This run uses the ASAP7 PDK with modified .lib files. The gates' delay, capacitance and power values were changed, so the results differ from those of the original ASAP7. The other PDK files (.lef, .gds, wire RC) are unchanged.

$ cat src/rtl/rx_psdu_deframer.sv
// Post-descrambler deframer: captures and checks SERVICE, then packs PSDU bits LSB-first into
// bytes. It stops after the latched byte count, so tail and pad bits are dropped.
module rx_psdu_deframer #(
    parameter int LEN_W        = 12,
    parameter int SERVICE_BITS = 16,
    parameter int SCR_BITS     = 7
) (
    input  logic                    clk,
    input  logic                    reset,
    input  logic                    start,
    input  logic [LEN_W-1:0]        length,
    input  logic                    bit_valid,
    input  logic                    data_in,
    output logic [7:0]              byte_out,
    output logic                    byte_valid,
    output logic                    frame_done,
    output logic                    busy,
    output logic [SERVICE_BITS-1:0] service_out,
    output logic                    service_err
);

    localparam int              BC_W     = $clog2(SERVICE_BITS);
    localparam logic [BC_W-1:0] SVC_LAST = BC_W'(SERVICE_BITS - 1);
    localparam logic [BC_W-1:0] SCR_LIM  = BC_W'(SCR_BITS);

    typedef enum logic [1:0] {IDLE, SERVICE, DATA} state_t;

    state_t           state;
    logic [BC_W-1:0]  bit_cnt;
    logic [LEN_W-1:0] len_q;
    logic [LEN_W-1:0] byte_cnt;
    logic [LEN_W-1:0] byte_cnt_nxt;
    logic [6:0]       shreg;

    // The top bit of a byte is never stored. It goes straight into byte_out.
    assign byte_cnt_nxt = byte_cnt + LEN_W'(1);

    always_ff @(posedge clk) begin
        if (reset) begin
            state       <= IDLE;
            bit_cnt     <= '0;
            len_q       <= '0;
            byte_cnt    <= '0;
            shreg       <= '0;
            byte_out    <= '0;
            byte_valid  <= 1'b0;
            frame_done  <= 1'b0;
            busy        <= 1'b0;
            service_out <= '0;
            service_err <= 1'b0;
        end else begin
            byte_valid <= 1'b0;
            frame_done <= 1'b0;
            if (start) begin
                // A restart wins over any bit on this edge. It also abandons a frame in flight.
                state       <= SERVICE;
                len_q       <= length;
                bit_cnt     <= '0;
                byte_cnt    <= '0;
                shreg       <= '0;
                service_out <= '0;
                service_err <= 1'b0;
                busy        <= 1'b1;
            end else begin
                case (state)
                    SERVICE: begin
                        if (bit_valid) begin
                            service_out[bit_cnt] <= data_in;
                            if (bit_cnt < SCR_LIM && data_in)
                                service_err <= 1'b1;
                            if (bit_cnt == SVC_LAST) begin
                                bit_cnt <= '0;
                                if (len_q == '0) begin
                                    frame_done <= 1'b1;
                                    busy       <= 1'b0;
                                    state      <= IDLE;
                                end else begin
                                    state <= DATA;
                                end
                            end else begin
                                bit_cnt <= bit_cnt + BC_W'(1);
                            end
                        end
                    end
                    DATA: begin
                        if (bit_valid) begin
                            if (bit_cnt[2:0] == 3'd7) begin
                                byte_out   <= {data_in, shreg};
                                byte_valid <= 1'b1;
                                byte_cnt   <= byte_cnt_nxt;
                                bit_cnt    <= '0;
                                if (byte_cnt_nxt == len_q) begin
                                    frame_done <= 1'b1;
                                    busy       <= 1'b0;
                                    state      <= IDLE;
                                end
                            end else begin
                                shreg[bit_cnt[2:0]] <= data_in;
                                bit_cnt             <= bit_cnt + BC_W'(1);
                            end
                        end
                    end
                    default: begin
                        state <= IDLE;
                        busy  <= 1'b0;
                    end
                endcase
            end
        end
    end

endmodule

$ cat config.mk
export PLATFORM = asap7
export DESIGN_NAME = rx_psdu_deframer
export DESIGN_NICKNAME = d
export VERILOG_FILES = /design/src/rtl/rx_psdu_deframer.sv
export SDC_FILE = /design/constraint.sdc
export NUM_CORES = 1
export LEC_CHECK = 0
export ABC_AREA = 0
export BUFFER_PORTS_ARGS = -buffer_cell BUFx2_ASAP7_75t_R
export CORE_MARGIN = 1.2
export CORE_UTILIZATION = 40
export CORNER = TC
export DETAILED_ROUTE_END_ITERATION = 8
export PLACE_DENSITY = 0.66
export SLEW_MARGIN = 40
export SYNTH_ARGS = -nofsm -noshare
export SYNTH_HDL_FRONTEND = slang
export SYNTH_SLANG_ARGS = --single-unit
export TC_NLDM_LIB_FILES = /design/modified/asap7sc7p5t_AO_RVT_TT_nldm_211120.lib /design/modified/asap7sc7p5t_INVBUF_RVT_TT_nldm_220122.lib /design/modified/asap7sc7p5t_OA_RVT_TT_nldm_211120.lib /design/modified/asap7sc7p5t_SIMPLE_RVT_TT_nldm_211120.lib /design/modified/asap7sc7p5t_SEQ_RVT_TT_nldm_220123.lib
$ cat constraint.sdc
# times in ps, capacitances in fF
create_clock -name clk -period 335 [get_ports clk]
set_input_delay 16.75 -clock clk [delete_from_list [all_inputs] [get_ports clk]]
set_output_delay 16.75 -clock clk [all_outputs]
set_load 0.5 [all_outputs]
$ cat asap7_excerpts/config.mk
# From asap7/config.mk (excerpt)
# A value set with ?= is a default, which the design's own settings replace.
export DONT_USE_CELLS          = *x1p*_ASAP7* *xp*_ASAP7*
export DONT_USE_CELLS          += SDF* ICG*
export PLACE_DENSITY ?= 0.60
export MIN_ROUTING_LAYER       ?= M2
export MIN_CLK_ROUTING_LAYER   ?= M4
export MAX_ROUTING_LAYER       ?= M7
$ cat asap7_excerpts/tech.lef
# From asap7/lef/asap7_tech_1x_201209.lef (excerpt)
LAYER M1
  TYPE ROUTING ;
  DIRECTION VERTICAL ;
  PITCH 0.036 ;
  WIDTH 0.018 ;
END M1
LAYER M2
  TYPE ROUTING ;
  DIRECTION HORIZONTAL ;
  WIDTH 0.018 ;
  PITCH 0.045 0.036 ;
END M2
LAYER M3
  TYPE ROUTING ;
  DIRECTION VERTICAL ;
  PITCH 0.036 ;
  WIDTH 0.018 ;
END M3
LAYER M4
  TYPE ROUTING ;
  DIRECTION HORIZONTAL ;
  PITCH 0.048 ;
  WIDTH 0.024 ;
END M4
LAYER M5
  TYPE ROUTING ;
  DIRECTION VERTICAL ;
  PITCH 0.048 ;
  WIDTH 0.024 ;
END M5
LAYER M6
  TYPE ROUTING ;
  DIRECTION HORIZONTAL ;
  PITCH 0.064 ;
  WIDTH 0.032 ;
END M6
LAYER M7
  TYPE ROUTING ;
  DIRECTION VERTICAL ;
  PITCH 0.064 ;
  WIDTH 0.032 ;
  TYPE ROUTING ;
  DIRECTION VERTICAL ;
END M7
# From asap7/lef/asap7sc7p5t_28_R_1x_220121a.lef (excerpt)
SITE asap7sc7p5t
  CLASS CORE ;
  SIZE 0.054 BY 0.270 ;
END asap7sc7p5t
$ cat asap7_excerpts/setRC.tcl
# From asap7/setRC.tcl (excerpt)
# Resistance in kohm and capacitance in fF, per um of wire. Final timing uses extracted values instead.
set_layer_rc -layer M2 -resistance 4.62311E-02 -capacitance 1.84542E-01
set_layer_rc -layer M3 -resistance 3.63251E-02 -capacitance 1.53955E-01
set_layer_rc -layer M4 -resistance 2.03083E-02 -capacitance 1.89434E-01
set_layer_rc -layer M5 -resistance 1.93005E-02 -capacitance 1.71593E-01
set_layer_rc -layer M6 -resistance 1.18619E-02 -capacitance 1.76146E-01
set_layer_rc -layer M7 -resistance 1.25311E-02 -capacitance 1.47030E-01
set_wire_rc -signal -resistance 3.23151E-02 -capacitance 1.73323E-01
set_wire_rc -clock -resistance 5.13971E-02 -capacitance 1.44549E-01
$ cat asap7_excerpts/modified/cells.lib
/* modified .lib: these are not the original PDK's values */
/* An excerpt, not the whole library; the values are the modified ones that the flow read. Cells:
   for some kinds of gate, the type with the most instances after synthesis of the first run. Some
   cells of the worst setup path after layout of the first run are included. Delay tables are given
   for some arcs of that path, cut to the rows and columns near its slews and loads. Of an arc's
   conditions, only those that set its delay on the path are kept. Further tables are examples, with
   their first few index points only. Units and nominal conditions, the same in each file, are given
   once. Other cells, attributes and tables are omitted. */
/* /design/modified/asap7sc7p5t_AO_RVT_TT_nldm_211120.lib (modified) */
library (asap7sc7p5t_AO_RVT_TT_nldm_211120) {
  delay_model : table_lookup;
  capacitive_load_unit (1,ff);
  leakage_power_unit : "1pW";
  time_unit : "1ps";
  voltage_unit : "1V";
  input_threshold_pct_fall : 50;
  input_threshold_pct_rise : 50;
  nom_voltage : 0.7;
  output_threshold_pct_fall : 50;
  output_threshold_pct_rise : 50;
  slew_lower_threshold_pct_fall : 10;
  slew_lower_threshold_pct_rise : 10;
  slew_upper_threshold_pct_fall : 90;
  slew_upper_threshold_pct_rise : 90;
  lu_table_template (delay_template_7x7_x1) {
    variable_1 : input_net_transition;
    variable_2 : total_output_net_capacitance;
  }
  cell (AO21x1_ASAP7_75t_R) {
    area : 0.08748;
    leakage_power () {
      value : 117.693;
    }
    pin (Y) {
      direction : output;
      function : "(A1 * A2) + (B)";
      max_capacitance : 46.08;
      timing () {
        related_pin : "A1";
        timing_sense : positive_unate;
        timing_type : combinational;
        cell_rise (delay_template_7x7_x1) {
          index_1 ("5, 10, 20");
          index_2 ("0.72, 1.44");
          values ( \
            "13.6311, 16.3065", \
            "14.5368, 17.211", \
            "16.2006, 18.8775" \
          );
        }
      }
    }
    pin (A1) {
      direction : input;
      capacitance : 0.428139;
      rise_capacitance : 0.428139;
      fall_capacitance : 0.421559;
    }
    pin (A2) {
      direction : input;
      capacitance : 0.438915;
      rise_capacitance : 0.438915;
      fall_capacitance : 0.4386;
    }
    pin (B) {
      direction : input;
      capacitance : 0.439467;
      rise_capacitance : 0.434673;
      fall_capacitance : 0.439467;
    }
  }
}
/* /design/modified/asap7sc7p5t_INVBUF_RVT_TT_nldm_220122.lib (modified) */
library (asap7sc7p5t_INVBUF_RVT_TT_nldm_211120) {
  lu_table_template (delay_template_7x7_x1) {
    variable_1 : input_net_transition;
    variable_2 : total_output_net_capacitance;
  }
  power_lut_template (power_template_7x7_x1) {
    variable_1 : input_transition_time;
    variable_2 : total_output_net_capacitance;
  }
  cell (BUFx2_ASAP7_75t_R) {
    area : 0.0729;
    leakage_power () {
      value : 62.756;
    }
    pin (Y) {
      direction : output;
      function : "A";
      max_capacitance : 92.16;
      timing () {
        related_pin : "A";
        timing_sense : positive_unate;
        timing_type : combinational;
        cell_rise (delay_template_7x7_x1) {
          index_1 ("5, 10");
          index_2 ("1.44, 2.88, 5.76");
          values ( \
            "18.1674, 21.7244, 28.134", \
            "20.0745, 23.5567, 30.0838" \
          );
        }
      }
      internal_power () {
        related_pin : "A";
        rise_power (power_template_7x7_x1) {
          index_1 ("5, 10");
          index_2 ("1.44, 2.88, 5.76");
          values ( \
            "0.125131, 0.131115, 0.136518", \
            "0.122507, 0.127994, 0.134113" \
          );
        }
      }
    }
    pin (A) {
      direction : input;
      capacitance : 0.486194;
      rise_capacitance : 0.486194;
      fall_capacitance : 0.486149;
    }
  }
  cell (INVx1_ASAP7_75t_R) {
    area : 0.04374;
    leakage_power () {
      value : 26.6026;
    }
    pin (Y) {
      direction : output;
      function : "!A";
      max_capacitance : 46.08;
    }
    pin (A) {
      direction : input;
      capacitance : 0.60133;
      rise_capacitance : 0.60133;
      fall_capacitance : 0.601058;
    }
  }
  cell (INVx2_ASAP7_75t_R) {
    area : 0.05832;
    pin (Y) {
      direction : output;
      function : "!A";
      max_capacitance : 92.16;
      timing () {
        related_pin : "A";
        timing_sense : negative_unate;
        timing_type : combinational;
        cell_fall (delay_template_7x7_x1) {
          index_1 ("40, 80");
          index_2 ("1.44, 2.88");
          values ( \
            "12.5998, 17.2747", \
            "16.4394, 22.9061" \
          );
        }
      }
    }
    pin (A) {
      direction : input;
      capacitance : 1.15703;
      rise_capacitance : 1.15703;
      fall_capacitance : 1.15586;
    }
  }
}
/* /design/modified/asap7sc7p5t_OA_RVT_TT_nldm_211120.lib (modified) */
library (asap7sc7p5t_OA_RVT_TT_nldm_211120) {
  lu_table_template (delay_template_7x7_x1) {
    variable_1 : input_net_transition;
    variable_2 : total_output_net_capacitance;
  }
  power_lut_template (power_template_7x7_x1) {
    variable_1 : input_transition_time;
    variable_2 : total_output_net_capacitance;
  }
  cell (OA211x2_ASAP7_75t_R) {
    area : 0.11664;
    leakage_power () {
      value : 72.8852;
    }
    pin (Y) {
      direction : output;
      function : "(A1 * B * C) + (A2 * B * C)";
      max_capacitance : 92.16;
      timing () {
        related_pin : "B";
        timing_sense : positive_unate;
        timing_type : combinational;
        when : "(A1 * A2 * C)";
        cell_fall (delay_template_7x7_x1) {
          index_1 ("20, 40, 80");
          index_2 ("1.44, 2.88");
          values ( \
            "44.9521, 49.4581", \
            "53.4551, 57.9015", \
            "69.0565, 73.6262" \
          );
        }
      }
      internal_power () {
        related_pin : "C";
        when : "(!A1 * A2 * B)";
        rise_power (power_template_7x7_x1) {
          index_1 ("5, 10");
          index_2 ("1.44, 2.88, 5.76");
          values ( \
            "0.204345, 0.211057, 0.219633", \
            "0.202205, 0.209068, 0.218233" \
          );
        }
      }
    }
    pin (A1) {
      direction : input;
      capacitance : 0.468568;
      rise_capacitance : 0.463798;
      fall_capacitance : 0.468568;
    }
    pin (A2) {
      direction : input;
      capacitance : 0.496232;
      rise_capacitance : 0.495985;
      fall_capacitance : 0.496232;
    }
    pin (B) {
      direction : input;
      capacitance : 0.37806;
      rise_capacitance : 0.37806;
      fall_capacitance : 0.372047;
    }
    pin (C) {
      direction : input;
      capacitance : 0.388276;
      rise_capacitance : 0.388276;
      fall_capacitance : 0.380022;
    }
  }
}
/* /design/modified/asap7sc7p5t_SIMPLE_RVT_TT_nldm_211120.lib (modified) */
library (asap7sc7p5t_SIMPLE_RVT_TT_nldm_211120) {
  lu_table_template (delay_template_7x7_x1) {
    variable_1 : input_net_transition;
    variable_2 : total_output_net_capacitance;
  }
  cell (AND3x1_ASAP7_75t_R) {
    area : 0.08748;
    leakage_power () {
      value : 56.4256;
    }
    pin (Y) {
      direction : output;
      function : "(A * B * C)";
      max_capacitance : 46.08;
      timing () {
        related_pin : "A";
        timing_sense : positive_unate;
        timing_type : combinational;
        cell_rise (delay_template_7x7_x1) {
          index_1 ("5, 10");
          index_2 ("0.72, 1.44");
          values ( \
            "20.1509, 23.6308", \
            "21.3431, 24.8664" \
          );
        }
      }
    }
    pin (A) {
      direction : input;
      capacitance : 0.436419;
      rise_capacitance : 0.435935;
      fall_capacitance : 0.436419;
    }
    pin (B) {
      direction : input;
      capacitance : 0.409231;
      rise_capacitance : 0.409231;
      fall_capacitance : 0.400415;
    }
    pin (C) {
      direction : input;
      capacitance : 0.408695;
      rise_capacitance : 0.408695;
      fall_capacitance : 0.399065;
    }
  }
  cell (NAND2x1_ASAP7_75t_R) {
    area : 0.08748;
    leakage_power () {
      value : 41.9683;
    }
    pin (Y) {
      direction : output;
      function : "(!A) + (!B)";
      max_capacitance : 46.08;
      timing () {
        related_pin : "B";
        timing_sense : negative_unate;
        timing_type : combinational;
        cell_fall (delay_template_7x7_x1) {
          index_1 ("40, 80");
          index_2 ("0.72, 1.44");
          values ( \
            "17.549, 22.9829", \
            "21.7343, 29.0875" \
          );
        }
      }
    }
    pin (A) {
      direction : input;
      capacitance : 0.782245;
      rise_capacitance : 0.782245;
      fall_capacitance : 0.753637;
    }
    pin (B) {
      direction : input;
      capacitance : 0.782361;
      rise_capacitance : 0.781186;
      fall_capacitance : 0.782361;
    }
  }
  cell (NOR2x1_ASAP7_75t_R) {
    area : 0.08748;
    leakage_power () {
      value : 72.2153;
    }
    pin (Y) {
      direction : output;
      function : "(!A * !B)";
      max_capacitance : 46.08;
    }
    pin (A) {
      direction : input;
      capacitance : 1.08147;
      rise_capacitance : 1.04084;
      fall_capacitance : 1.08147;
    }
    pin (B) {
      direction : input;
      capacitance : 1.09855;
      rise_capacitance : 1.09855;
      fall_capacitance : 1.09589;
    }
  }
  cell (NOR2x2_ASAP7_75t_R) {
    area : 0.1458;
    pin (Y) {
      direction : output;
      function : "(!A * !B)";
      max_capacitance : 92.16;
      timing () {
        related_pin : "B";
        timing_sense : negative_unate;
        timing_type : combinational;
        cell_rise (delay_template_7x7_x1) {
          index_1 ("40, 80, 160");
          index_2 ("5.76, 11.52");
          values ( \
            "25.4336, 36.0701", \
            "33.3686, 47.3579", \
            "43.3153, 62.2555" \
          );
        }
      }
    }
    pin (A) {
      direction : input;
      capacitance : 2.08525;
      rise_capacitance : 2.01165;
      fall_capacitance : 2.08525;
    }
    pin (B) {
      direction : input;
      capacitance : 2.2149;
      rise_capacitance : 2.2149;
      fall_capacitance : 2.207;
    }
  }
  cell (OR3x1_ASAP7_75t_R) {
    area : 0.08748;
    leakage_power () {
      value : 55.3204;
    }
    pin (Y) {
      direction : output;
      function : "(A) + (B) + (C)";
      max_capacitance : 46.08;
      timing () {
        related_pin : "A";
        timing_sense : positive_unate;
        timing_type : combinational;
        cell_fall (delay_template_7x7_x1) {
          index_1 ("20, 40, 80");
          index_2 ("5.76, 11.52, 23.04");
          values ( \
            "35.1207, 48.7159, 75.304", \
            "39.0892, 52.7071, 79.3027", \
            "45.3434, 59.0726, 85.7069" \
          );
        }
      }
    }
    pin (A) {
      direction : input;
      capacitance : 0.485037;
      rise_capacitance : 0.485037;
      fall_capacitance : 0.483318;
    }
    pin (B) {
      direction : input;
      capacitance : 0.453511;
      rise_capacitance : 0.444229;
      fall_capacitance : 0.453511;
    }
    pin (C) {
      direction : input;
      capacitance : 0.453745;
      rise_capacitance : 0.443598;
      fall_capacitance : 0.453745;
    }
  }
  cell (XNOR2x2_ASAP7_75t_R) {
    area : 0.16038;
    leakage_power () {
      value : 186.864;
    }
    pin (Y) {
      direction : output;
      function : "(A * B) + (!A * !B)";
      max_capacitance : 92.16;
      timing () {
        related_pin : "A";
        timing_sense : positive_unate;
        timing_type : combinational;
        when : "B";
        cell_rise (delay_template_7x7_x1) {
          index_1 ("5, 10");
          index_2 ("1.44, 2.88");
          values ( \
            "16.3112, 19.0639", \
            "17.1712, 19.9236" \
          );
        }
      }
    }
    pin (A) {
      direction : input;
      capacitance : 0.797577;
      rise_capacitance : 0.794082;
      fall_capacitance : 0.797577;
    }
    pin (B) {
      direction : input;
      capacitance : 0.771085;
      rise_capacitance : 0.771085;
      fall_capacitance : 0.685331;
    }
  }
}
/* /design/modified/asap7sc7p5t_SEQ_RVT_TT_nldm_220123.lib (modified) */
library (asap7sc7p5t_SEQ_RVT_TT_nldm_220123) {
  lu_table_template (delay_template_7x7) {
    variable_1 : input_net_transition;
    variable_2 : total_output_net_capacitance;
  }
  power_lut_template (passive_power_template_7x1) {
    variable_1 : input_transition_time;
  }
  cell (DFFHQNx1_ASAP7_75t_R) {
    area : 0.2916;
    leakage_power () {
      value : 119.463;
    }
    pin (QN) {
      direction : output;
      function : "IQN";
      max_capacitance : 46.08;
      timing () {
        related_pin : "CLK";
        timing_sense : non_unate;
        timing_type : rising_edge;
        cell_rise (delay_template_7x7) {
          index_1 ("20, 40");
          index_2 ("1.44, 2.88, 5.76, 11.52");
          values ( \
            "62.4243, 71.1553, 85.7929, 111.791", \
            "68.3676, 77.1048, 91.7377, 117.751" \
          );
        }
      }
    }
    pin (CLK) {
      direction : input;
      capacitance : 0.50322;
      rise_capacitance : 0.502935;
      fall_capacitance : 0.50322;
      internal_power () {
        when : "(!D * !QN)";
        fall_power (passive_power_template_7x1) {
          index_1 ("5, 10");
          values ( \
            "0.384471, 0.382171" \
          );
        }
      }
    }
    pin (D) {
      direction : input;
      capacitance : 0.592351;
      rise_capacitance : 0.592351;
      fall_capacitance : 0.589048;
    }
    ff (IQN,IQNN) {
      clocked_on : "CLK";
      next_state : "!D";
    }
  }
}
Results with the modified .lib:
=== Yosys cells after proc, flatten, opt, wreduce, memory -nomap -nowiden ===
Index checks and enable logic that the tools add are counted.
W data, S select, Z words.

* Add/sub/neg operators: 2
* Order comparisons: 5
* Equality and inequality tests: 16
* Mux-type cells: 35
* Bitwise operators: 4
* Reduce and logical (&&, ||, !) cells: 16

{| class="wikitable"
|+ Operators with widths
! kind !! number
|-
| $ne A3 B3 Y1 const B || 6
|-
| $mux W1 || 17
|-
| $bwmux W16 || 1
|-
| $mux W4 || 4
|-
| $add A12 B1 Y12 const B || 1
|-
| $eq A12 B12 Y1 || 1
|-
| $logic_not A12 Y1 || 1
|-
| $mux W2 || 6
|-
| $reduce_and A3 Y1 || 4
|-
| $ne A2 B2 Y1 const B || 5
|-
| $reduce_and A5 Y1 || 2
|-
| $pmux W4 S2 || 1
|-
| $bwmux W7 || 1
|-
| $reduce_and A6 Y1 || 1
|-
| $lt A4 B5 Y1 const B || 1
|-
| $add A4 B1 Y4 const B || 1
|-
| $demux W1 S4 || 1
|-
| $eq A4 B4 Y1 const B || 1
|-
| $ge A4 B1 Y1 const B || 1
|-
| $lt A3 B4 Y1 const B || 1
|-
| $lt A4 B3 Y1 const B || 1
|-
| $not A1 Y1 || 4
|-
| $pmux W1 S2 || 2
|-
| $pmux W2 S2 || 1
|-
| 11 further kinds || 13
|}

* Register bits: 65
* Input bits: 17
* Output and inout port bits: 28
* Word-level logic and storage cells: 90

=== Logic depth before layout (Yosys ltp) ===
Gate-level depths: netlist of the first run.

* Depth after elaboration: 7
* Mapped depth: 10
* Gate-level depth less buffers: 6

=== Least setup slack after synthesis of the first run ===
No wires, ideal clock.

* Path type: reg-to-reg
* From: register state[0]
* To: register byte_out[4]
* Setup time: 5.5 ps
* Data arrival time: 281.5 ps
* Required time: 329.5 ps
* Slack: 48.0 ps
* Cell stages (with the launch flop): 11
* Buffers on the path: 4
* Clock period less this slack: 287.0 ps
* Path through: DFFHQNx1 INVx2 OR3x1 BUFx6f OR2x2 BUFx6f NOR2x2 BUFx6f NAND2x1 OA211x2 BUFx6f

* Word-level cells in the longest chain between the ends: 2

{| class="wikitable"
|+ RTL lines
! item !! RTL line !! RTL
|-
| from (decl) || 28 || <nowiki>state_t state;</nowiki>
|-
| from (signal assigned) || 40 || <nowiki>state <= IDLE;</nowiki>
|-
| from (signal assigned) || 56 || <nowiki>state <= SERVICE;</nowiki>
|-
| from (signal assigned) || 76 || <nowiki>state <= IDLE;</nowiki>
|-
| $eq A2 B2 Y1 || 65 || <nowiki>case (state)</nowiki>
|-
| $reduce_and A4 Y1 (no source line) || - ||
|-
| to (signal assigned) || 88 || <nowiki>byte_out <= {data_in, shreg};</nowiki>
|-
| to (decl) || 14 || <nowiki>output logic [7:0] byte_out,</nowiki>
|}

Every way passes these cells.
A chain may end at the register's enable or synchronous reset.

=== Worst setup path in the final report of the first run ===
* From: register state[0]
* To: register byte_out[5]

The elaborated chain is that of the path after synthesis.

=== Cells and area after synthesis of the first run, for the excerpt's cell types ===
{| class="wikitable"
|+ Instances and area
! cell type !! number !! area of all instances (um^2)
|-
| BUFx2 || 66 || 4.811
|-
| DFFHQNx1 || 65 || 18.954
|-
| INVx1 || 41 || 1.793
|-
| NAND2x1 || 40 || 3.499
|-
| OR3x1 || 38 || 3.324
|-
| OA211x2 || 31 || 3.616
|-
| AND3x1 || 31 || 2.712
|-
| XNOR2x2 || 13 || 2.085
|-
| AO21x1 || 9 || 0.787
|-
| NOR2x1 || 5 || 0.437
|-
| INVx2 || 2 || 0.117
|-
| NOR2x2 || 1 || 0.146
|-
| other types (18) || 85 || 10.250
|-
| total || 427 || 52.532
|}

=== Cell delays on the worst setup path of the routed design of the first run ===
Extracted parasitics: loads include the wires, and delays are computed at the effective capacitance, not at the whole load.

* Path type: reg-to-reg
* Clock arrival at the launching flip-flop: 65.7 ps

{| class="wikitable"
|+ Arc by arc
! cell type !! pins !! edges !! wire delay to the input (ps) !! input slew (ps) !! fanout !! load capacitance (fF) !! arc delay (ps) !! arrival at the output (ps)
|-
| DFFHQNx1 || CLK to QN || rise to rise || 0.0 || 24.4 || 8 || 5.63 || 86.1 || 151.8
|-
| INVx2 || A to Y || rise to fall || 0.7 || 67.5 || 3 || 1.85 || 16.9 || 169.4
|-
| OR3x1 || A to Y || fall to fall || 0.1 || 20.0 || 9 || 6.79 || 37.1 || 206.6
|-
| OR2x2 || B to Y || fall to fall || 0.7 || 39.0 || 17 || 14.94 || 39.3 || 246.6
|-
| NOR2x2 || B to Y || fall to rise || 1.2 || 43.9 || 16 || 11.33 || 35.9 || 283.8
|-
| NAND2x1 || B to Y || rise to fall || 0.4 || 55.0 || 1 || 0.70 || 18.9 || 303.2
|-
| OA211x2 || B to Y || fall to fall || 0.1 || 22.5 || 1 || 0.71 || 43.7 || 347.0
|}

* Data arrival time: 347.0 ps
* Required time: 396.4 ps
* Slack: 49.3 ps

Results with the modified .lib:
==> impl_metrics.tcl, run 1 <==
set metrics [dict create \
    clock-sinks 65 \
    synth_flop_cell "DFFHQNx1" \
    crit_arrival_ps 347 \
    comb_power_share_pct 10.2 \
    path_class "reg -> reg" \
    drcViolationCount 0 \
    clk_latency_ps 67 \
    vias 3420 \
    maxSlewHeadroom_pct 46.30 \
    synth_area_sq_um 52.53 \
    wl_per_cell_microns 1.662 \
    drt_first_pass_iters 4 \
    cts_tree "built" \
    ys_ff_latch 65 \
    p_seq_share_pct 43.3 \
    cts.htree.levels 3 \
    synthArstFlopShare_pct 0 \
    start_kind "flop" \
    worstMarginPinSlew_ps 171.8 \
    cts_buffers 9 \
    drv_slew 0 \
    cp-startpoint "state[0]" \
    period_minus_slack_ps 285.7 \
    overflow 0 \
    timing.rr.start "state[0]" \
    grt_pass1_vias 3160 \
    synth-seq-area-share_pct 36.08 \
    syn_area_per_cell_sq_um 0.1230 \
    synthCells 427 \
    nNetsFinal 459 \
    root_buffer "BUFx4" \
    grt_use_total_pct 5.808 \
    ys_top_cells_by_area "DFFHQNx1, BUFx2, OA211x2, NAND2x1, OR3x1" \
    core_area_sq_um 126.1 \
    r2r_cells 6 \
    p_total_mw 0.3695 \
    rrSetupSlack_ps 49 \
    setup_viol 0 \
    wl_m2_microns 391 \
    setup-tns-final_ps 0 \
    die_w_microns 13.86 \
    routed-wl-m4_microns 55 \
    cts_setup_buffers 0 \
    timing.fmax_ghz 3.501 \
    p_leak_nw 28.22 \
    grt_pass1_wl_microns 1471 \
    antennaDiodeCount 0 \
    synth_top_area_share_pct 36.08 \
    end_kind "flop" \
    synth.distinct_cells 30 \
    setup_ws_ps 49.33 \
    pwr-share-clk_pct 46.5 \
    drt_iter0_markers 80 \
    clk_pin_slew_ps 27 \
    fin_worst_skew_ps 4.356 \
    crit_required_ps 396 \
    swShare_pct 31.95 \
    ios 45 \
    syn2layout_area_growth_pct 8.770 \
    hpwl_microns 641.4 \
    max-cap-violations 0 \
    post-route-period-util_pct 85.28 \
    dp_slack_ps 51.57 \
    yosysWarnings 1 \
    drive_above_1_share_pct 38.48 \
    p_switching_mw 0.1181 \
    io_buffers 44 \
    fp.dieH_microns 13.86 \
    rsz0062_at_grt "false" \
    hold_viol_final 0 \
    ant_nets 0 \
    grt_max_degree 35 \
    start_util_pct 41.65 \
    drt_wl_total_microns 879 \
    mappedNetlistNets 444 \
    r2r_end "byte_out[5]" \
    synth_top_area_cell "DFFHQNx1" \
    gp_congestion 0.5469 \
    die-area_sq_um 192.1 \
    hold_path_class "in -> reg" \
    status "complete, no violations" \
    clk_path_buf_depth 2 \
    power_per_cell_area_mw_per_mm2 6467 \
    routed_via_density 6.465 \
    dr_wl_m3_microns 396 \
    irDropWorstVdd_mv 2.394 \
    p_int_mw 0.2514 \
    endpoint "byte_out[5]" \
    row_count 41 \
    crit_fanout 17 \
]
## layout make-up
type	count	area [sq um]
Fill cell	632	68.99
Multi-Input combinational cell	245	25.72
Sequential cell	65	18.95
Timing Repair Buffer	78	5.876
Tap cell	82	2.391
Inverter	43	1.910
Clock buffer	12	1.706
Clock inverter	4	0.5832
## worst min-delay path by stage
stage,slack [ps],start,to,depth (start not counted)
2_1_floorplan,10,reset,state[0],1
3_3_place_gp,32,reset,state[0],2
3_5_place_dp,32,reset,state[0],2
4_1_cts,4,start,busy,4
5_1_grt,3,start,busy,4
6_report,6,start,busy,4
## through the flow
stage	instances	utilization (%)	hold slack [ps]	cell area, sq um
after CTS	527	45.07	3.721	56.85
after floorplan	427	-	9.545	52.53
after detailed placement	482	41.58	31.77	52.44
after global placement	482	41.58	31.76	52.44
after global routing	529	45.30	2.728	57.14
final	529	45.30	5.595	57.14
## cells by family after synthesis
family	synth area share (%)
AO/OA/AOI/OAI	15.74
AND/OR/NAND/NOR	25.56
flip-flops	36.08
XOR/XNOR	7.660
buffers and inverters	14.96
## what timing repair did
item | 4_1_cts | 5_1_grt
hold endpoints to repair | 16 | 0
hold buffers | 29 | 0
resized for setup | 0 | 0
## worst max-delay path, stage by stage (launching register included)
cell	delay (ps)
DFFHQNx1	86
INVx2	17
OR3x1	37
OR2x2	39
NOR2x2	36
NAND2x1	19
OA211x2	44
## power groups by stage
stage | Clock [mW] | Combinational [mW] | Sequential (mW)
2_1_floorplan | 0 | 0.0295 | 0.166
4_1_cts | 0.175 | 0.0370 | 0.160
3_5_place_dp | 0 | 0.0327 | 0.167
3_3_place_gp | 0 | 0.0324 | 0.167
6_report | 0.172 | 0.0377 | 0.160
5_1_grt | 0.183 | 0.0402 | 0.161
## registers in the layout, summed over array words and instances (netlist names)
| signal | cells |
|---|---|
| busy | 1 |
| byte_cnt | 12 |
| service_err | 1 |
| shreg | 7 |
| service_out | 16 |
| state | 2 |
| frame_done | 1 |
| byte_out | 8 |
| bit_cnt | 4 |
| len_q | 12 |
| byte_valid | 1 |
## layer usage
metal  track usage [%]  share of wire [%]  vias up
M7                   0                  0        -
M6                   0                  0        0
M5               2.602                4.0        0
M4               1.675                6.3       37
M3               10.57                 45      143
M2               13.76                 44     1827
M1                   -                  -     1413
## cell usage after synthesis (9+ instances only)
master	n
AND2x2	11
AND3x1	31
AO21x1	9
BUFx2	66
DFFHQNx1	65
INVx1	41
NAND2x1	40
OA211x2	31
OAI21x1	17
OR3x1	38
XNOR2x2	13
XOR2x2	11
## placed cells by master (no fill, tap or decap), types with 5 or more instances in the layout
| master | Yosys | routed |
|---|---|---|
| NOR2x1 | 5 | 5 |
| NAND2x1 | 40 | 40 |
| BUFx4 | 0 | 9 |
| INVx1 | 41 | 41 |
| AO21x1 | 9 | 9 |
| OR3x1 | 38 | 38 |
| OR4x1 | 7 | 7 |
| AOI21x1 | 5 | 5 |
| OAI21x1 | 17 | 17 |
| AND3x1 | 31 | 31 |
| OA211x2 | 31 | 31 |
| XNOR2x2 | 13 | 13 |
| AND2x2 | 11 | 11 |
| BUFx2 | 66 | 73 |
| DFFHQNx1 | 65 | 65 |
| XOR2x2 | 11 | 11 |
| OR2x2 | 5 | 5 |
(Power assumes the default switching activity.)
==> run 2, diff against run 1 <==
--- a/config.mk
+++ b/config.mk
@@ -10,6 +10,7 @@
 export CORE_MARGIN = 1.2
 export CORE_UTILIZATION = 40
 export CORNER = TC
+export CTS_BUF_LIST = BUFx8_ASAP7_75t_R
 export DETAILED_ROUTE_END_ITERATION = 8
 export PLACE_DENSITY = 0.66
 export SLEW_MARGIN = 40
Results with the modified .lib:
==> impl_metrics.tcl, run 2 (same netlist as run 1, synthesis figures left out) <==
set metrics [dict create \
    status "complete, no violations" \
    nNetsFinal 445 \
    layout_commonest_cell "DFFHQNx1" \
    reg_top3 "service_out x16, byte_cnt x12, len_q x12" \
    overflow 0 \
    wl_per_cell_microns 1.691 \
    critical_path.max_stage_delay_ps 83 \
    final_core_util_pct 44.57 \
    cts.htree.levels 3 \
    max-cap-violations 0 \
    drcViolationCount 0 \
    cts_buffers 9 \
    wl_m2_microns 386 \
    rrSetupSlack_ps 49 \
    post_cts_resized 0 \
    drt_iter0_markers 86 \
    drt_wl_total_microns 871 \
    hold_viol_final 0 \
    setup_viol 0 \
    drt_first_pass_iters 4 \
    clk_pin_slew_ps 17 \
    hold_path_class "in -> reg" \
    drive_above_1_share_pct 36.49 \
    largest_reg_flops 16 \
    final_cell_mix "DFFHQNx1, BUFx2, INVx1, NAND2x1, OR3x1" \
    clk_path_buf_depth 2 \
    cts_tree "built" \
    hold_slack_ps 2.698 \
    finalNonFillerCells 515 \
    core_area_sq_um 126.1 \
    row_count 41 \
    vias 3391 \
    routed_via_density 6.584 \
    post-route-period-util_pct 85.30 \
    crit_chain "INVx2 > OR3x1 > OR2x2 > NOR2x2 > NAND2x1 > OA211x2" \
    crit_required_ps 385 \
    dp.cells 482 \
    cp_slowest_cell "DFFHQNx1" \
    grt_pass1_vias 3066 \
    rsz0062_at_grt "false" \
    r2r_cells 6 \
    grt_pass1_wl_microns 1451 \
    fp.dieH_microns 13.86 \
    period_minus_slack_ps 285.7 \
    start_util_pct 41.65 \
    gp_congestion 0.5469 \
    antennaDiodeCount 0 \
    io_buffers 44 \
    drv_slew 0 \
    maxSlewHeadroom_pct 45.99 \
    start_kind "flop" \
    root_buffer "BUFx8" \
    routed-wl-m4_microns 63 \
    path_class "reg -> reg" \
    irDropWorstVdd_mv 1.953 \
    p_leak_nw 27.84 \
    clock-sinks 65 \
    die-area_sq_um 192.1 \
    ant_nets 0 \
    placed_area_sq_um 52.44 \
    worstMarginPinSlew_ps 172.8 \
    dr_wl_m3_microns 389 \
    grt_max_degree 35 \
    syn2layout_area_growth_pct 7.021 \
    crit_fanout 17 \
    power_per_cell_area_mw_per_mm2 6630 \
    clk_latency_ps 56 \
    ios 45 \
    top_register "service_out" \
    crit_arrival_ps 335 \
    min_path_cells 4 \
    fin_worst_skew_ps 3.482 \
    fin_area_sq_um 56.22 \
    end_kind "flop" \
    die_w_microns 13.86 \
    grt_use_total_pct 5.729 \
    timing.fmax_ghz 3.500 \
    setup-tns-final_ps 0 \
    hpwl_microns 641.4 \
]
run 2: what timing repair did:
action                                 CTS  global route
hold buffers                            15             0
setup buffers                            0             0
endpoints found under the hold margin   14             0
run 2: path summary, 6_finish.rpt:
| kind | endpoint | from |
|---|---|---|
| worst max register to register | byte_out[5] | state[0] |
| worst min register to register | service_out[11] | service_out[11] |
| worst min-delay path | state[0] | reset |
| worst max-delay path | byte_out[5] | state[0] |
run 2: where the power goes:
group	leakage, nW	internal, mW	switching [mW]
Combinational	19.0	0.0177	0.0178
Clock	1.35	0.0770	0.0989
Sequential	7.46	0.157	0.00457
Total	27.8	0.251	0.121
run 2: final cells by class:
class,instances,area [sq um]
Timing Repair Buffer,64,4.855
Clock buffer,9,1.575
Inverter,43,1.910
Sequential cell,65,18.95
Fill cell,618,69.91
Tap cell,82,2.391
Clock inverter,7,0.8165
Multi-Input combinational cell,245,25.72
run 2: metrics by stage:
stage	worst slack [ps]	power, mW
3_3_place_gp	59.20	0.1991
5_1_grt	35.44	0.3860
4_1_cts	52.14	0.3753
3_5_place_dp	51.57	0.1995
6_report	49.25	0.3727
2_1_floorplan	48.00	0.1954
run 2: per-layer routing:
layer | track usage [%] | share of wire [%]
M2 | 13.80 | 44
M3 | 10.20 | 45
M4 | 1.818 | 7.2
M5 | 2.432 | 3.6
M6 | 0 | 0
M7 | 0 | 0
run 2: critical path, delay by kind of cell (launching register included):
kind / cells / cell delay (ps)
AO/OA/AOI/OAI: 1 / 44
buffers and inverters: 1 / 17
flip-flops: 1 / 83
AND/OR/NAND/NOR: 4 / 132
==> run 3, diff against run 2 <==
--- a/config.mk
+++ b/config.mk
@@ -8,11 +8,12 @@
 export ABC_AREA = 0
 export BUFFER_PORTS_ARGS = -buffer_cell BUFx2_ASAP7_75t_R
 export CORE_MARGIN = 1.2
-export CORE_UTILIZATION = 40
+export CORE_UTILIZATION = 60
 export CORNER = TC
 export CTS_BUF_LIST = BUFx8_ASAP7_75t_R
 export DETAILED_ROUTE_END_ITERATION = 8
-export PLACE_DENSITY = 0.66
+export PLACE_DENSITY = 0.89
+export REMOVE_ABC_BUFFERS = 1
 export SLEW_MARGIN = 40
 export SYNTH_ARGS = -nofsm -noshare
 export SYNTH_HDL_FRONTEND = slang
Results with the modified .lib:
==> impl_metrics.tcl, run 3 (same netlist as run 1, synthesis figures left out) <==
set metrics [dict create \
    min_from "start" \
    layout_commonest_cell "DFFHQNx1" \
    drive_above_1_share_pct 35.43 \
    die-area_sq_um 138.2 \
    maxSlewHeadroom_pct 44.96 \
    core_area_sq_um 85.26 \
    cts_tree "built" \
    drt_iter0_markers 65 \
    cp_slowest_cell "DFFHQNx1" \
    grt-busiest-layer "M2" \
    root_buffer "BUFx8" \
    fin_worst_skew_ps 3.569 \
    hold_path_class "in -> reg" \
    p_leak_nw 27.39 \
    num-fill-cells 409 \
    cp-startpoint "state[0]" \
    drt_first_pass_iters 4 \
    largest_reg_flops 16 \
    io_buffers 44 \
    clk_latency_ps 56 \
    die_w_microns 11.76 \
    final_cell_mix "DFFHQNx1, BUFx2, INVx1, NAND2x1, OR3x1" \
    setup-tns-final_ps 0 \
    p_int_mw 0.2485 \
    p_seq_share_pct 44.4 \
    r2r_cells 6 \
    end_kind "flop" \
    layout.area.seq_sq_um 18.95 \
    grt_pass1_vias 3149 \
    min_path_cells 3 \
    ios 45 \
    vias 3378 \
    power_per_cell_area_mw_per_mm2 6619 \
    syn2layout_area_growth_pct 4.801 \
    drcViolationCount 0 \
    multi_input_area_sq_um 25.72 \
    timing.fmax_ghz 3.472 \
    timing.rr.start "state[0]" \
    drt_wl_total_microns 858 \
    overflow 0 \
    p_switching_mw 0.1158 \
    use_m4_pct 2.560 \
    grt_pass1_wl_microns 1390 \
    comb_power_share_pct 9.5 \
    row_count 34 \
    fp.dieH_microns 11.76 \
    crit_chain "INVx2 > OR3x1 > OR2x2 > NOR2x2 > NAND2x1 > OA211x2" \
    path_class "reg -> reg" \
    clk_path_buf_depth 2 \
    wl_per_cell_microns 1.726 \
    gp_congestion 0.5760 \
    use_m2_pct 16.57 \
    grt_max_degree 36 \
    routed_via_density 6.797 \
    grt_use_total_pct 7.710 \
    clock-sinks 65 \
    start_util_pct 61.61 \
    top_register "service_out" \
    antennaDiodeCount 0 \
    m3_usage_pct 15.69 \
    critical_path.max_stage_delay_ps 85 \
    nNetsFinal 441 \
    status "complete, no violations" \
    crit_fanout 17 \
    clk_pin_slew_ps 16 \
    ant_nets 0 \
    swShare_pct 31.79 \
    cts_buffers 9 \
    crit_arrival_ps 337 \
    start_kind "flop" \
    dp_slack_ps 52.66 \
    post-route-period-util_pct 85.98 \
    irDropWorstVdd_mv 2.196 \
    cts.htree.levels 3 \
    crit_required_ps 384 \
    max-cap-violations 0 \
    pwr-share-clk_pct 46.1 \
    hpwl_microns 619.8 \
    drv_slew 0 \
    worstMarginPinSlew_ps 176.1 \
    setup_viol 0 \
    hold_viol_final 0 \
    setup_ws_ps 46.97 \
    period_minus_slack_ps 288.0 \
    cts_setup_buffers 0 \
    reg_top3 "service_out x16, byte_cnt x12, len_q x12" \
    rsz0062_at_grt "false" \
]
run 3: cell count changes in the layout (fill, tap and decap cells not counted), sizes merged:
cell and delta:
INV +1, CKINVDC -1, BUF -4
run 3: path summary, 6_finish.rpt:
kind              slack, ps             end
hold / removal            3            busy
setup reg to reg         47     byte_out[5]
setup / recovery         47     byte_out[5]
hold reg to reg          70  service_out[6]
run 3: per-layer routing:
layer	part of all wire, %	up-vias	wire, microns
M1	-	1376	-
M4	10	28	86
M6	0	0	0
M3	50	204	429
M7	0	-	0
M5	2.9	0	25
M2	37	1770	318
run 3: power by group through the flow:
stage          sequential [mW]  combinational (mW)  clock (mW)
2_1_floorplan            0.166              0.0243           0
3_3_place_gp             0.167              0.0322           0
3_5_place_dp             0.167              0.0326           0
4_1_cts                  0.162              0.0347       0.168
5_1_grt                  0.162              0.0367       0.177
6_report                 0.162              0.0347       0.168
run 3: through the flow:
stage / total power [mW] / cell area, sq um / hold slack [ps] / utilization [%] / std cells
floorplan: 0.1902 / 46.58 / 9.545 / - / 353
global placement: 0.1987 / 51.95 / 32.10 / 60.93 / 467
detailed placement: 0.1993 / 51.95 / 32.11 / 60.93 / 467
CTS: 0.3648 / 55.05 / 2.205 / 64.57 / 497
global route: 0.3753 / 55.05 / 1.199 / 64.57 / 497
finish: 0.3644 / 55.05 / 3.284 / 64.57 / 497
run 3: layout make-up:
| type | count | share of cell area, % |
|---|---|---|
| inverter | 43 | 3.469 |
| timing repair buffer | 60 | 7.998 |
| multi-input combinational | 245 | 46.72 |
| clock buffer | 9 | 2.860 |
| sequential | 65 | 34.43 |
| clock inverter | 7 | 0.9269 |
| tap | 68 | 3.602 |
run 3: worst max-delay path, delay by kind of cell, from the launching register on:
family / cells / cell delay (ps)
buffers and inverters: 1 / 17
AND/OR/NAND/NOR: 4 / 131
flip-flops: 1 / 85
AO/OA/AOI/OAI: 1 / 44
run 3: repair_timing:
action | 4_1_cts | 5_1_grt
endpoints found under the setup margin | 0 | 0
hold buffers | 14 | 0
gates resized for setup | 0 | 0
endpoints found under the hold margin | 13 | 0
